File: src/rtl/arch_defs_pkg.sv
// Shared architecture constants and types for the memory subsystem.
package arch_defs_pkg;

  localparam int ADDR_WIDTH     = 16;
  localparam int DATA_WIDTH     = 8;
  localparam int MEM_ARB_WAIT_W = 3;

  typedef enum logic [1:0] {
    ARB_IDLE   = 2'd0,
    ARB_ACCESS = 2'd1,
    ARB_DONE   = 2'd2
  } mem_arb_state_t;

  // Winning port for one IDLE cycle; only meaningful when at least one req is high.
  function automatic logic mem_arb_winner(input logic req0,
                                          input logic req1,
                                          input logic last_grant,
                                          input logic round_robin);
    if (req0 && req1) begin
      return round_robin ? ~last_grant : 1'b0;
    end
    return ~req0;
  endfunction

endpackage

File: src/rtl/mem_bus_arbiter.sv
// Two-port RAM bus arbiter (port 0 = CPU, port 1 = loader) with programmable wait states.
// Define MEM_ARB_ROUND_ROBIN_EN to replace fixed port-0 priority with round-robin tie breaking.
module mem_bus_arbiter #(
  parameter int ADDR_WIDTH  = arch_defs_pkg::ADDR_WIDTH,
  parameter int DATA_WIDTH  = arch_defs_pkg::DATA_WIDTH,
  parameter int WAIT_STATES = 1
) (
  input  logic                  clk,
  input  logic                  reset,
  input  logic                  req0,
  input  logic                  req1,
  input  logic                  we0,
  input  logic                  we1,
  input  logic [ADDR_WIDTH-1:0] addr0,
  input  logic [ADDR_WIDTH-1:0] addr1,
  input  logic [DATA_WIDTH-1:0] wdata0,
  input  logic [DATA_WIDTH-1:0] wdata1,
  output logic                  ack0,
  output logic                  ack1,
  output logic [DATA_WIDTH-1:0] rdata0,
  output logic [DATA_WIDTH-1:0] rdata1,
  output logic [ADDR_WIDTH-1:0] mem_address,
  output logic                  mem_read,
  output logic                  mem_write,
  output logic [DATA_WIDTH-1:0] mem_data_out,
  input  logic [DATA_WIDTH-1:0] mem_data_in,
  output logic                  busy,
  output logic                  grant_id
);
  import arch_defs_pkg::*;

  localparam logic [MEM_ARB_WAIT_W-1:0] WAIT_LOAD = MEM_ARB_WAIT_W'(WAIT_STATES);

  mem_arb_state_t            state;
  mem_arb_state_t            state_next;
  logic [MEM_ARB_WAIT_W-1:0] wait_cnt;
  logic [ADDR_WIDTH-1:0]     addr_q;
  logic [DATA_WIDTH-1:0]     wdata_q;
  logic [DATA_WIDTH-1:0]     rdata0_q;
  logic [DATA_WIDTH-1:0]     rdata1_q;
  logic                      we_q;
  logic                      grant_q;
  logic                      any_req;
  logic                      winner;

  assign any_req = req0 | req1;

`ifdef MEM_ARB_ROUND_ROBIN_EN
  // Reset to 1 so that port 0 wins the first tie after reset.
  logic last_grant;

  always_ff @(posedge clk or posedge reset) begin
    if (reset) begin
      last_grant <= 1'b1;
    end else if (state == ARB_IDLE && any_req) begin
      last_grant <= winner;
    end
  end

  assign winner = mem_arb_winner(req0, req1, last_grant, 1'b1);
`else
  assign winner = mem_arb_winner(req0, req1, 1'b0, 1'b0);
`endif

  always_comb begin
    state_next = state;
    case (state)
      ARB_IDLE: begin
        if (any_req) state_next = ARB_ACCESS;
      end
      ARB_ACCESS: begin
        if (wait_cnt == '0) state_next = ARB_DONE;
      end
      ARB_DONE: begin
        state_next = ARB_IDLE;
      end
      default: begin
        state_next = ARB_IDLE;
      end
    endcase
  end

  // Request fields are latched at the grant edge, so later input changes cannot disturb the access.
  always_ff @(posedge clk or posedge reset) begin
    if (reset) begin
      state    <= ARB_IDLE;
      wait_cnt <= '0;
      addr_q   <= '0;
      wdata_q  <= '0;
      we_q     <= 1'b0;
      grant_q  <= 1'b0;
      rdata0_q <= '0;
      rdata1_q <= '0;
    end else begin
      state <= state_next;
      case (state)
        ARB_IDLE: begin
          if (any_req) begin
            grant_q  <= winner;
            we_q     <= winner ? we1 : we0;
            addr_q   <= winner ? addr1 : addr0;
            wdata_q  <= winner ? wdata1 : wdata0;
            wait_cnt <= WAIT_LOAD;
          end
        end
        ARB_ACCESS: begin
          if (wait_cnt != '0) begin
            wait_cnt <= wait_cnt - 1'b1;
          end else if (!we_q) begin
            if (grant_q) rdata1_q <= mem_data_in;
            else         rdata0_q <= mem_data_in;
          end
        end
        default: begin
        end
      endcase
    end
  end

  // Strobes and acks decode straight from the state so an async reset clears them at once.
  assign mem_read     = (state == ARB_ACCESS) && !we_q;
  assign mem_write    = (state == ARB_ACCESS) &&  we_q;
  assign ack0         = (state == ARB_DONE) && !grant_q;
  assign ack1         = (state == ARB_DONE) &&  grant_q;
  assign busy         = (state != ARB_IDLE);
  assign mem_address  = addr_q;
  assign mem_data_out = wdata_q;
  assign grant_id     = grant_q;
  assign rdata0       = rdata0_q;
  assign rdata1       = rdata1_q;

endmodule

File: config.mk
export PLATFORM = ihp-sg13g2
export DESIGN_NAME = mem_bus_arbiter
export DESIGN_NICKNAME = d
export VERILOG_FILES = /design/src/rtl/arch_defs_pkg.sv /design/src/rtl/mem_bus_arbiter.sv
export SDC_FILE = /design/constraint.sdc
export NUM_CORES = 1
export LEC_CHECK = 0
export BUFFER_PORTS_ARGS = -buffer_cell sg13g2_buf_2
export CAP_MARGIN = 20
export CORE_MARGIN = 35
export CORE_UTILIZATION = 45
export DETAILED_ROUTE_END_ITERATION = 10
export HOLD_SLACK_MARGIN = 0.15
export PLACE_DENSITY = 0.77
export RECOVER_POWER = 100
export REMOVE_ABC_BUFFERS = 1
export SLEW_MARGIN = 30
export SYNTH_ARGS = -nofsm -noshare
export SYNTH_HDL_FRONTEND = slang
export SYNTH_SLANG_ARGS = --single-unit
export TNS_END_PERCENT = 5
File: constraint.sdc
create_clock -name clk -period 3.5 [get_ports clk]
set_input_delay 0.35 -clock clk [delete_from_list [all_inputs] [get_ports clk]]
set_output_delay 0.35 -clock clk [all_outputs]
set_load 0.01 [all_outputs]
After elaboration in Yosys (flattened, before gate mapping)
Cells that the tools add are included.

word-level totals
  bits in registers = 47
  bits of input ports = 62
  output and inout bits = 46
  logic and storage cells = 48

cells by class
  add/sub/neg operators = 1
  equality and inequality tests = 5
  muxes and demuxes = 12
  bitwise logic cells = 5
  reduce and logical (&&, ||, !) cells = 17

operators with widths
  kind                                                                number
  16-bit two-way mux                                                  1
  8-bit two-way mux                                                   1
  4-bit AND reduction                                                 2
  3-bit two-way mux                                                   2
  2-bit inequality test, second input constant                        3
  3-bit one-hot mux with 2 select lines                               1
  1-bit logical AND                                                   5
  1-bit two-way mux                                                   4
  2-bit two-way mux                                                   2
  1-bit inverter                                                      4
  2-bit one-hot mux with 2 select lines                               1
  2-bit AND reduction                                                 2
  2-bit nonzero test                                                  2
  3-bit zero test                                                     1
  3-bit AND reduction                                                 1
  3-bit nonzero test                                                  1
  3-bit by 1-bit subtractor with 3-bit output, second input constant  1
  2-bit by 1-bit == test with 1-bit output, second input constant     1
  2-bit == test, second input constant                                1
  1-bit zero test                                                     2
  2-bit zero test                                                     1
  1-bit OR                                                            1

Depth between registers and ports, before layout
Gate-level depths: netlist (run 1).

  depth after elaboration = 4
  mapped depth = 6
  gate-level depth less buffers = 3

Worst setup path before layout (run 1)
No wires, ideal clock.

  path kind = in2reg
  start point = in req0
  end point = reg addr_q[10] (netlist: mem_address[10])
  library setup time = 122 ps
  arrival = 915 ps
  required time = 3378 ps
  setup slack = 2463 ps
  stages on the path = 6
  buffers on the path = 3
  path through = buf_16 -> or2_1 -> and2_2 -> buf_16 -> buf_16 -> mux2_1

on the way
  word-level cells in the longest chain between the ends = 4
  elaborated cells between the ends (all ways) = 7
  those cells by class = mux (3); bitwise (2); reduce/logical (2)

ends and longest elaborated chain
  item                  line                    source
  from (decl)           mem_bus_arbiter.sv:10   input logic req0,
  1-bit logical AND     arch_defs_pkg.sv:19     if (req0 && req1) begin
  1-bit two-way mux     arch_defs_pkg.sv:19
  1-bit two-way mux     arch_defs_pkg.sv:22     return ~req0;
  16-bit two-way mux    mem_bus_arbiter.sv:101  addr_q <= winner ? addr1 : addr0;
  to (signal assigned)  mem_bus_arbiter.sv:101
  to (decl)             mem_bus_arbiter.sv:37   logic [ADDR_WIDTH-1:0] addr_q;

Several ways; a longest one is shown, not always the timed one.
A chain may end at the register's enable or synchronous reset.

Worst setup path after layout (run 1)
  start point = reg state[1]
  end point = reg wdata_q[1] (netlist: mem_data_out[1])

on the way
  word-level cells in the longest chain between the ends = 2

ends and longest elaborated chain
  item                                  line                    source
  from (decl)                           mem_bus_arbiter.sv:34   mem_arb_state_t state;
  from (signal assigned)                mem_bus_arbiter.sv:95   state <= state_next;
  2-bit zero test                       mem_bus_arbiter.sv:96   case (state)
  2-bit AND reduction (no source line)  --
  to (signal assigned)                  mem_bus_arbiter.sv:102  wdata_q <= winner ? wdata1 : wdata0;
  to (decl)                             mem_bus_arbiter.sv:38   logic [DATA_WIDTH-1:0] wdata_q;

No other way between the ends.

==> results of run 1 <==
[cell usage in the layout, fill, tap and decap left out]
cell type / n
dfrbpq_1: 47
o21ai_1: 2
nand2_1: 1
nand3_1: 1
buf_2: 60
nand2b_1: 1
nor2b_1: 1
buf_1: 60
mux2_1: 60
buf_4: 9
inv_1: 5
a221oi_1: 1
nor2_1: 5
and2_1: 4
a21oi_1: 1
mux2_2: 6
nor3_1: 3
a22oi_1: 2
nand4_1: 2
or2_1: 3
[layout make-up]
cell class | count | area [µm²]
clock buffers | 9 | 131
clock inverters | 1 | 5.44
fillers | 474 | 3640
inverters | 4 | 21.8
multi-input cells | 93 | 1460
flip-flops and latches | 47 | 2300
repair buffers | 120 | 980
[tightest hold or removal path: stages]
cell and delay [ps]:
buf_2 60, nand2_1 30, a22oi_1 50
[state kept, by name (all words and copies together) (netlist names)]
register	cells
rdata1	8
grant_id	1
mem_data_out	8
rdata0	8
we_q	1
wait_cnt	3
mem_address	16
state	2
[power by group through the flow]
stage               registers (mW)  clock network (mW)  logic, mW
floorplan                     1.22                   0      0.322
CTS                           1.18               0.213      0.683
detailed placement            1.19                   0      0.685
global placement              1.19                   0      0.677
finish                        1.17               0.205      0.611
global route                  1.20               0.230      0.674
[kinds of logic (layout without fill, tap and decap cells)]
| group | after synthesis | in the layout | synth area share (%) |
|---|---|---|---|
| compound gates | 6 | 6 | 1.58 |
| buf+inv | 12 | 134 | 6.19 |
| flops | 47 | 47 | 57.3 |
| mux | 66 | 66 | 30.1 |
| simple gates | 21 | 21 | 4.79 |
[metal layers]
| metal | wire, µm | vias up |
|---|---|---|
| Metal5 | 0 | - |
| Metal4 | 8 | 0 |
| Metal3 | 5430 | 4 |
| Metal2 | 4230 | 648 |
| Metal1 | - | 823 |
[stage by stage]
step / instances / power, mW
6_report: 274 / 1.99
5_1_grt: 274 / 2.10
4_1_cts: 274 / 2.08
3_5_place_dp: 264 / 1.87
3_3_place_gp: 264 / 1.86
2_1_floorplan: 144 / 1.54
[path summary, 6_finish.rpt]
| check | from | end | slack [ps] | depth (start not counted) |
|---|---|---|---|---|
| worst min register to register | rdata1[3]$_DFFE_PP0P_ | rdata1[3]$_DFFE_PP0P_ | 320 | 1 |
| max in group asynchronous | reset | mem_data_out[7]$_DFFE_PP0P_ | 2500 | 4 |
| worst min-delay path | req1 | grant_id$_DFFE_PP0P_ | 300 | 3 |
| worst max register to register | state[1]$_DFFE_PP0P_ | mem_data_out[1]$_DFFE_PP0P_ | 1850 | 6 |
| worst max-delay path | state[1]$_DFFE_PP0P_ | mem_data_out[1]$_DFFE_PP0P_ | 1850 | 6 |
| min in group asynchronous | reset | state[1]$_DFFE_PP0P_ | 480 | 2 |
==> flow_metrics.env, run 1 <==
export IMPL_status="finished, final reports clean"
export IMPL_yosysMostFrequentCell="mux2_1"
export IMPL_place_area_mm2=0.00485
export IMPL_power_frac_seq_pct=59.0
export IMPL_cts_tree="done"
export IMPL_viasPerCell=5.38
export IMPL_syn_avg_cell_area_um2=26.4
export IMPL_synth_top_cells_by_count="mux2_1, dfrbpq_1, mux2_2"
export IMPL_area_growth_pct=21.9
export IMPL_gr_total_overflow=0
export IMPL_synth_seq_cells=47
export IMPL_worst_setup_path_type="flop to flop"
export IMPL_drv_fanout=0
export IMPL_syn_instance_count=152
export IMPL_start_util_pct=47.0
export IMPL_required_ps=3610
export IMPL_final_antenna_net_count=0
export IMPL_path_buf_inv=3
export IMPL_nets=337
export IMPL_grt_pass1_vias=1683
export IMPL_ioPinCount=108
export IMPL_yosysWarnings=1
export IMPL_fin_crit_sh_pct=47.0
export IMPL_final_util_pct=57.4
export IMPL_hold_viol=0
export IMPL_antenna_cells=0
export IMPL_maxClockFrequency_mhz=608
export IMPL_die_w_um=164
export IMPL_crit_family="buffers and inverters"
export IMPL_yosysTopAreaCellShare_pct=57.3
export IMPL_use_metal2_pct=9.75
export IMPL_end_kind="flop"
export IMPL_grt_pass1_wl_um=13400
export IMPL_busiest_layer="Metal2"
export IMPL_synth_area_leaders="dfrbpq_1, mux2_1, buf_16"
export IMPL_wl_per_cell_um=35.3
export IMPL_crit_chain="nor2_1 > and2_1 > buf_1 > buf_1 > buf_1 > mux2_1"
export IMPL_cts_root_buf="buf_4"
export IMPL_dp_final_hpwl_um=8470
export IMPL_min_period_ps=1650
export IMPL_chipHeight_um=164
export IMPL_hold_ws_ps=295
export IMPL_cts_sinks=47
export IMPL_p_sw_uw=485
export IMPL_portBuffers=107
export IMPL_power_frac_comb_pct=30.7
export IMPL_setup_ws_ps=1850
export IMPL_drv_slew=0
export IMPL_drt_iter0_markers=40
export IMPL_clk_pin_slew_worst_paths_ps=40
export IMPL_drt_total_wl_um=9670
export IMPL_setup_viol=0
export IMPL_cts_resized=0
export IMPL_grt_util_metal3_pct=9.59
export IMPL_max_slew_margin_pct=73.9
export IMPL_htree_levels=3
export IMPL_worst_pin_slew_ps=655
export IMPL_p_clk_share_pct=10.3
export IMPL_drt_pass1_iter_count=4
export IMPL_drc_errors=0
export IMPL_synth_ff_type="dfrbpq_1"
export IMPL_p_leak_nw=256
export IMPL_drive_gt1_share_pct=27.4
export IMPL_vias=1475
export IMPL_cts_buffers=9
export IMPL_insertion_delay_ps=230
export IMPL_seq_area_frac_synth_pct=57.3
export IMPL_antenna_found_initial=0
export IMPL_design_area_mm2=0.00490
export IMPL_ys_types=23
export IMPL_maxCapViolCount=0
export IMPL_nWellTaps=0
export IMPL_yosysTopAreaCell="dfrbpq_1"
export IMPL_hp_class="input pin to flop"
export IMPL_pre_cts_ws_ps=1800
export IMPL_hold_buffers=0
export IMPL_p_per_area_mw_per_mm2=407
export IMPL_grt_use_total_pct=4.85
export IMPL_critPathSlowestCell="buf_1"
export IMPL_switching_share_pct=24.4
export IMPL_metal4_usage_pct=0
export IMPL_finClkSkew_ps=3.86
export IMPL_grt_max_degree=9
export IMPL_max_stage_delay_ps=250
export IMPL_core_mm2=0.00853
export IMPL_rsz0062_at_grt="no"
export IMPL_vdd_drop_max_mv=2.42
export IMPL_start_kind="flop"
export IMPL_cpMostUsedCell="buf_1"
export IMPL_gp_routability_congestion=0.598
export IMPL_num_rows=24
export IMPL_mappedNetlistArea_mm2=0.00402
export IMPL_die_area_mm2=0.0270
export IMPL_arrival_ps=1760
export IMPL_p_int_mw=1.50
export IMPL_setup_tns_ps=0
export IMPL_postCtsSetupRepairBufs=0
export IMPL_crit_fanout=8
export IMPL_cts_buffer_depth=2
(Power assumes the default switching activity.)
==> inputs of run 2 (changes only) <==
ABC_AREA = 1   (was default)
PLACE_DENSITY = 0.76   (was 0.77)
clock period = 1.6 ns   (was 3.5 ns; I/O delays follow)
==> flow_metrics.env, run 2 <==
export IMPL_power_frac_seq_pct=59.1
export IMPL_nets=461
export IMPL_antenna_cells=0
export IMPL_chipHeight_um=165
export IMPL_nWellTaps=0
export IMPL_drc_errors=0
export IMPL_hold_ws_ps=157
export IMPL_worst_pin_slew_ps=351
export IMPL_viasPerCell=5.22
export IMPL_required_ps=1700
export IMPL_yosysMostFrequentCell="nand2_1"
export IMPL_cts_sinks=47
export IMPL_hp_start="addr0[4]"
export IMPL_r2r_cells=5
export IMPL_drt_total_wl_um=11200
export IMPL_syn_avg_cell_area_um2=16.1
export IMPL_insertion_delay_ps=230
export IMPL_gr_total_overflow=0
export IMPL_p_int_mw=3.10
export IMPL_p_per_area_mw_per_mm2=821
export IMPL_p_sw_mw=1.27
export IMPL_syn_instance_count=250
export IMPL_p_total_mw=4.37
export IMPL_status="finished, final reports clean"
export IMPL_design_area_mm2=0.00533
export IMPL_pre_cts_ws_ps=472
export IMPL_synth_area_leaders="dfrbpq_1, nand2_1, o21ai_1"
export IMPL_grt_use_total_pct=5.46
export IMPL_cts_root_buf="buf_4"
export IMPL_largest_reg_flops=16
export IMPL_synth_ff_type="dfrbpq_1"
export IMPL_final_util_pct=62.4
export IMPL_drive_gt1_share_pct=18.3
export IMPL_p_clk_share_pct=10.3
export IMPL_cts_buffer_depth=2
export IMPL_num_rows=24
export IMPL_yosysTopAreaCellShare_pct=57.2
export IMPL_portBuffers=107
export IMPL_setup_viol=0
export IMPL_mappedNetlistArea_mm2=0.00403
export IMPL_antenna_found_initial=0
export IMPL_maxClockFrequency_mhz=883
export IMPL_cts_resized=0
export IMPL_max_slew_margin_pct=86.0
export IMPL_vdd_drop_max_mv=12.7
export IMPL_layout_commonest_cell="buf_1"
export IMPL_switching_share_pct=29.1
export IMPL_ys_types=17
export IMPL_synthMuxAreaShare_pct=0
export IMPL_synth_seq_cells=47
export IMPL_yosysWarnings=1
export IMPL_worst_setup_path_type="flop to flop"
export IMPL_core_mm2=0.00853
export IMPL_grt_max_degree=9
export IMPL_drv_fanout=0
export IMPL_drt_pass1_iter_count=4
export IMPL_synth_compound_area_share_pct=12.2
export IMPL_p_leak_nw=226
export IMPL_min_period_ps=1130
export IMPL_fin_crit_sh_pct=70.8
export IMPL_drv_slew=0
export IMPL_htree_levels=3
export IMPL_reg2reg_from="state[0]$_DFFE_PP0P_"
export IMPL_place_area_mm2=0.00507
export IMPL_synth_top_cells_by_count="nand2_1, o21ai_1, dfrbpq_1"
export IMPL_ff2ff_setup_slack_ps=470
export IMPL_ioPinCount=108
export IMPL_wl_per_cell_um=28.0
export IMPL_rsz0062_at_grt="no"
export IMPL_crit_fanout=8
export IMPL_postCtsSetupRepairBufs=0
export IMPL_grt_pass1_wl_um=15600
export IMPL_cts_buffers=9
export IMPL_hold_buffers=14
export IMPL_area_growth_pct=32.4
export IMPL_hp_class="input pin to flop"
export IMPL_synthXorXnorAreaFrac_pct=0
export IMPL_min_path_cells=3
export IMPL_die_w_um=165
export IMPL_cts_tree="done"
export IMPL_final_cell_mix="buf_1, nand2_1, buf_2, o21ai_1, dfrbpq_1"
export IMPL_vias=2078
export IMPL_clk_pin_slew_worst_paths_ps=40
export IMPL_worstHoldEndpoint="mem_address[4]$_DFFE_PP0P_"
export IMPL_seq_area_frac_synth_pct=57.2
export IMPL_finClkSkew_ps=5.07
export IMPL_timing_rr_end="mem_address[7]$_DFFE_PP0P_"
export IMPL_arrival_ps=1230
export IMPL_end_kind="flop"
export IMPL_synth_simple_area_share_pct=24.7
export IMPL_final_antenna_net_count=0
export IMPL_hold_viol=0
export IMPL_setup_ws_ps=467
export IMPL_yosysTopAreaCell="dfrbpq_1"
export IMPL_synth_comb_area_leader="simple AND/OR/NAND/NOR gates"
export IMPL_die_area_mm2=0.0271
export IMPL_maxCapViolCount=0
export IMPL_start_util_pct=47.2
export IMPL_grt_pass1_vias=2175
export IMPL_dp_final_hpwl_um=9370
export IMPL_power_frac_comb_pct=30.6
export IMPL_gp_routability_congestion=0.575
export IMPL_start_kind="flop"
export IMPL_drt_iter0_markers=79
[run 2: final cells by class]
class                           count  area [µm²]
Inverter                           11        61.7
Sequential cell                    47        2300
Multi-Input combinational cell    176        1480
Timing Repair Buffer              154        1350
Clock inverter                      1        5.44
Fill cell                         489        3210
Clock buffer                        9         131
[run 2: worst max-delay path by stage]
stage	start	slack, ps	to	cells after the start
after floorplan	req0	-330	wait_cnt[0]$_DFFE_PP0P_	4
after global placement	req0	510	mem_data_out[1]$_DFFE_PP0P_	6
after detailed placement	req0	470	wait_cnt[0]$_DFFE_PP0P_	6
after CTS	state[0]$_DFFE_PP0P_	480	mem_write	5
after global routing	state[1]$_DFFE_PP0P_	300	mem_address[7]$_DFFE_PP0P_	6
final	state[0]$_DFFE_PP0P_	470	mem_address[7]$_DFFE_PP0P_	5
[run 2: kinds of logic after synthesis]
| kind of cell | Yosys count |
|---|---|
| flops | 47 |
| buf+inv | 27 |
| compound gates | 54 |
| simple gates | 122 |
[run 2: per-stage QoR]
| step | instances | TNS (ps) |
|---|---|---|
| 3_3_place_gp | 374 | 0 |
| 4_1_cts | 398 | 0 |
| 2_1_floorplan | 234 | -6180 |
| 6_report | 398 | 0 |
| 3_5_place_dp | 374 | 0 |
| 5_1_grt | 398 | 0 |
[run 2: critical path: stages, from the launching register on]
cell      delay, ps
dfrbpq_1        210
nor2_1          110
o21ai_1         210
buf_1           190
buf_1           160
o21ai_1         120
[run 2: metal layers]
| layer | global-route usage, % | wire length, µm |
|---|---|---|
| Metal2 | 11.9 | 5230 |
| Metal3 | 10.1 | 5860 |
| Metal4 | 0 | 60 |
| Metal5 | 0 | 0 |
[run 2: power by group through the flow]
| stage | Sequential (mW) | Combinational [mW] | Clock [mW] |
|---|---|---|---|
| 3_3_place_gp | 2.61 | 1.45 | 0 |
| 2_1_floorplan | 2.68 | 0.612 | 0 |
| 4_1_cts | 2.60 | 1.51 | 0.464 |
| 6_report | 2.59 | 1.34 | 0.450 |
| 3_5_place_dp | 2.62 | 1.49 | 0 |
| 5_1_grt | 2.63 | 1.53 | 0.511 |
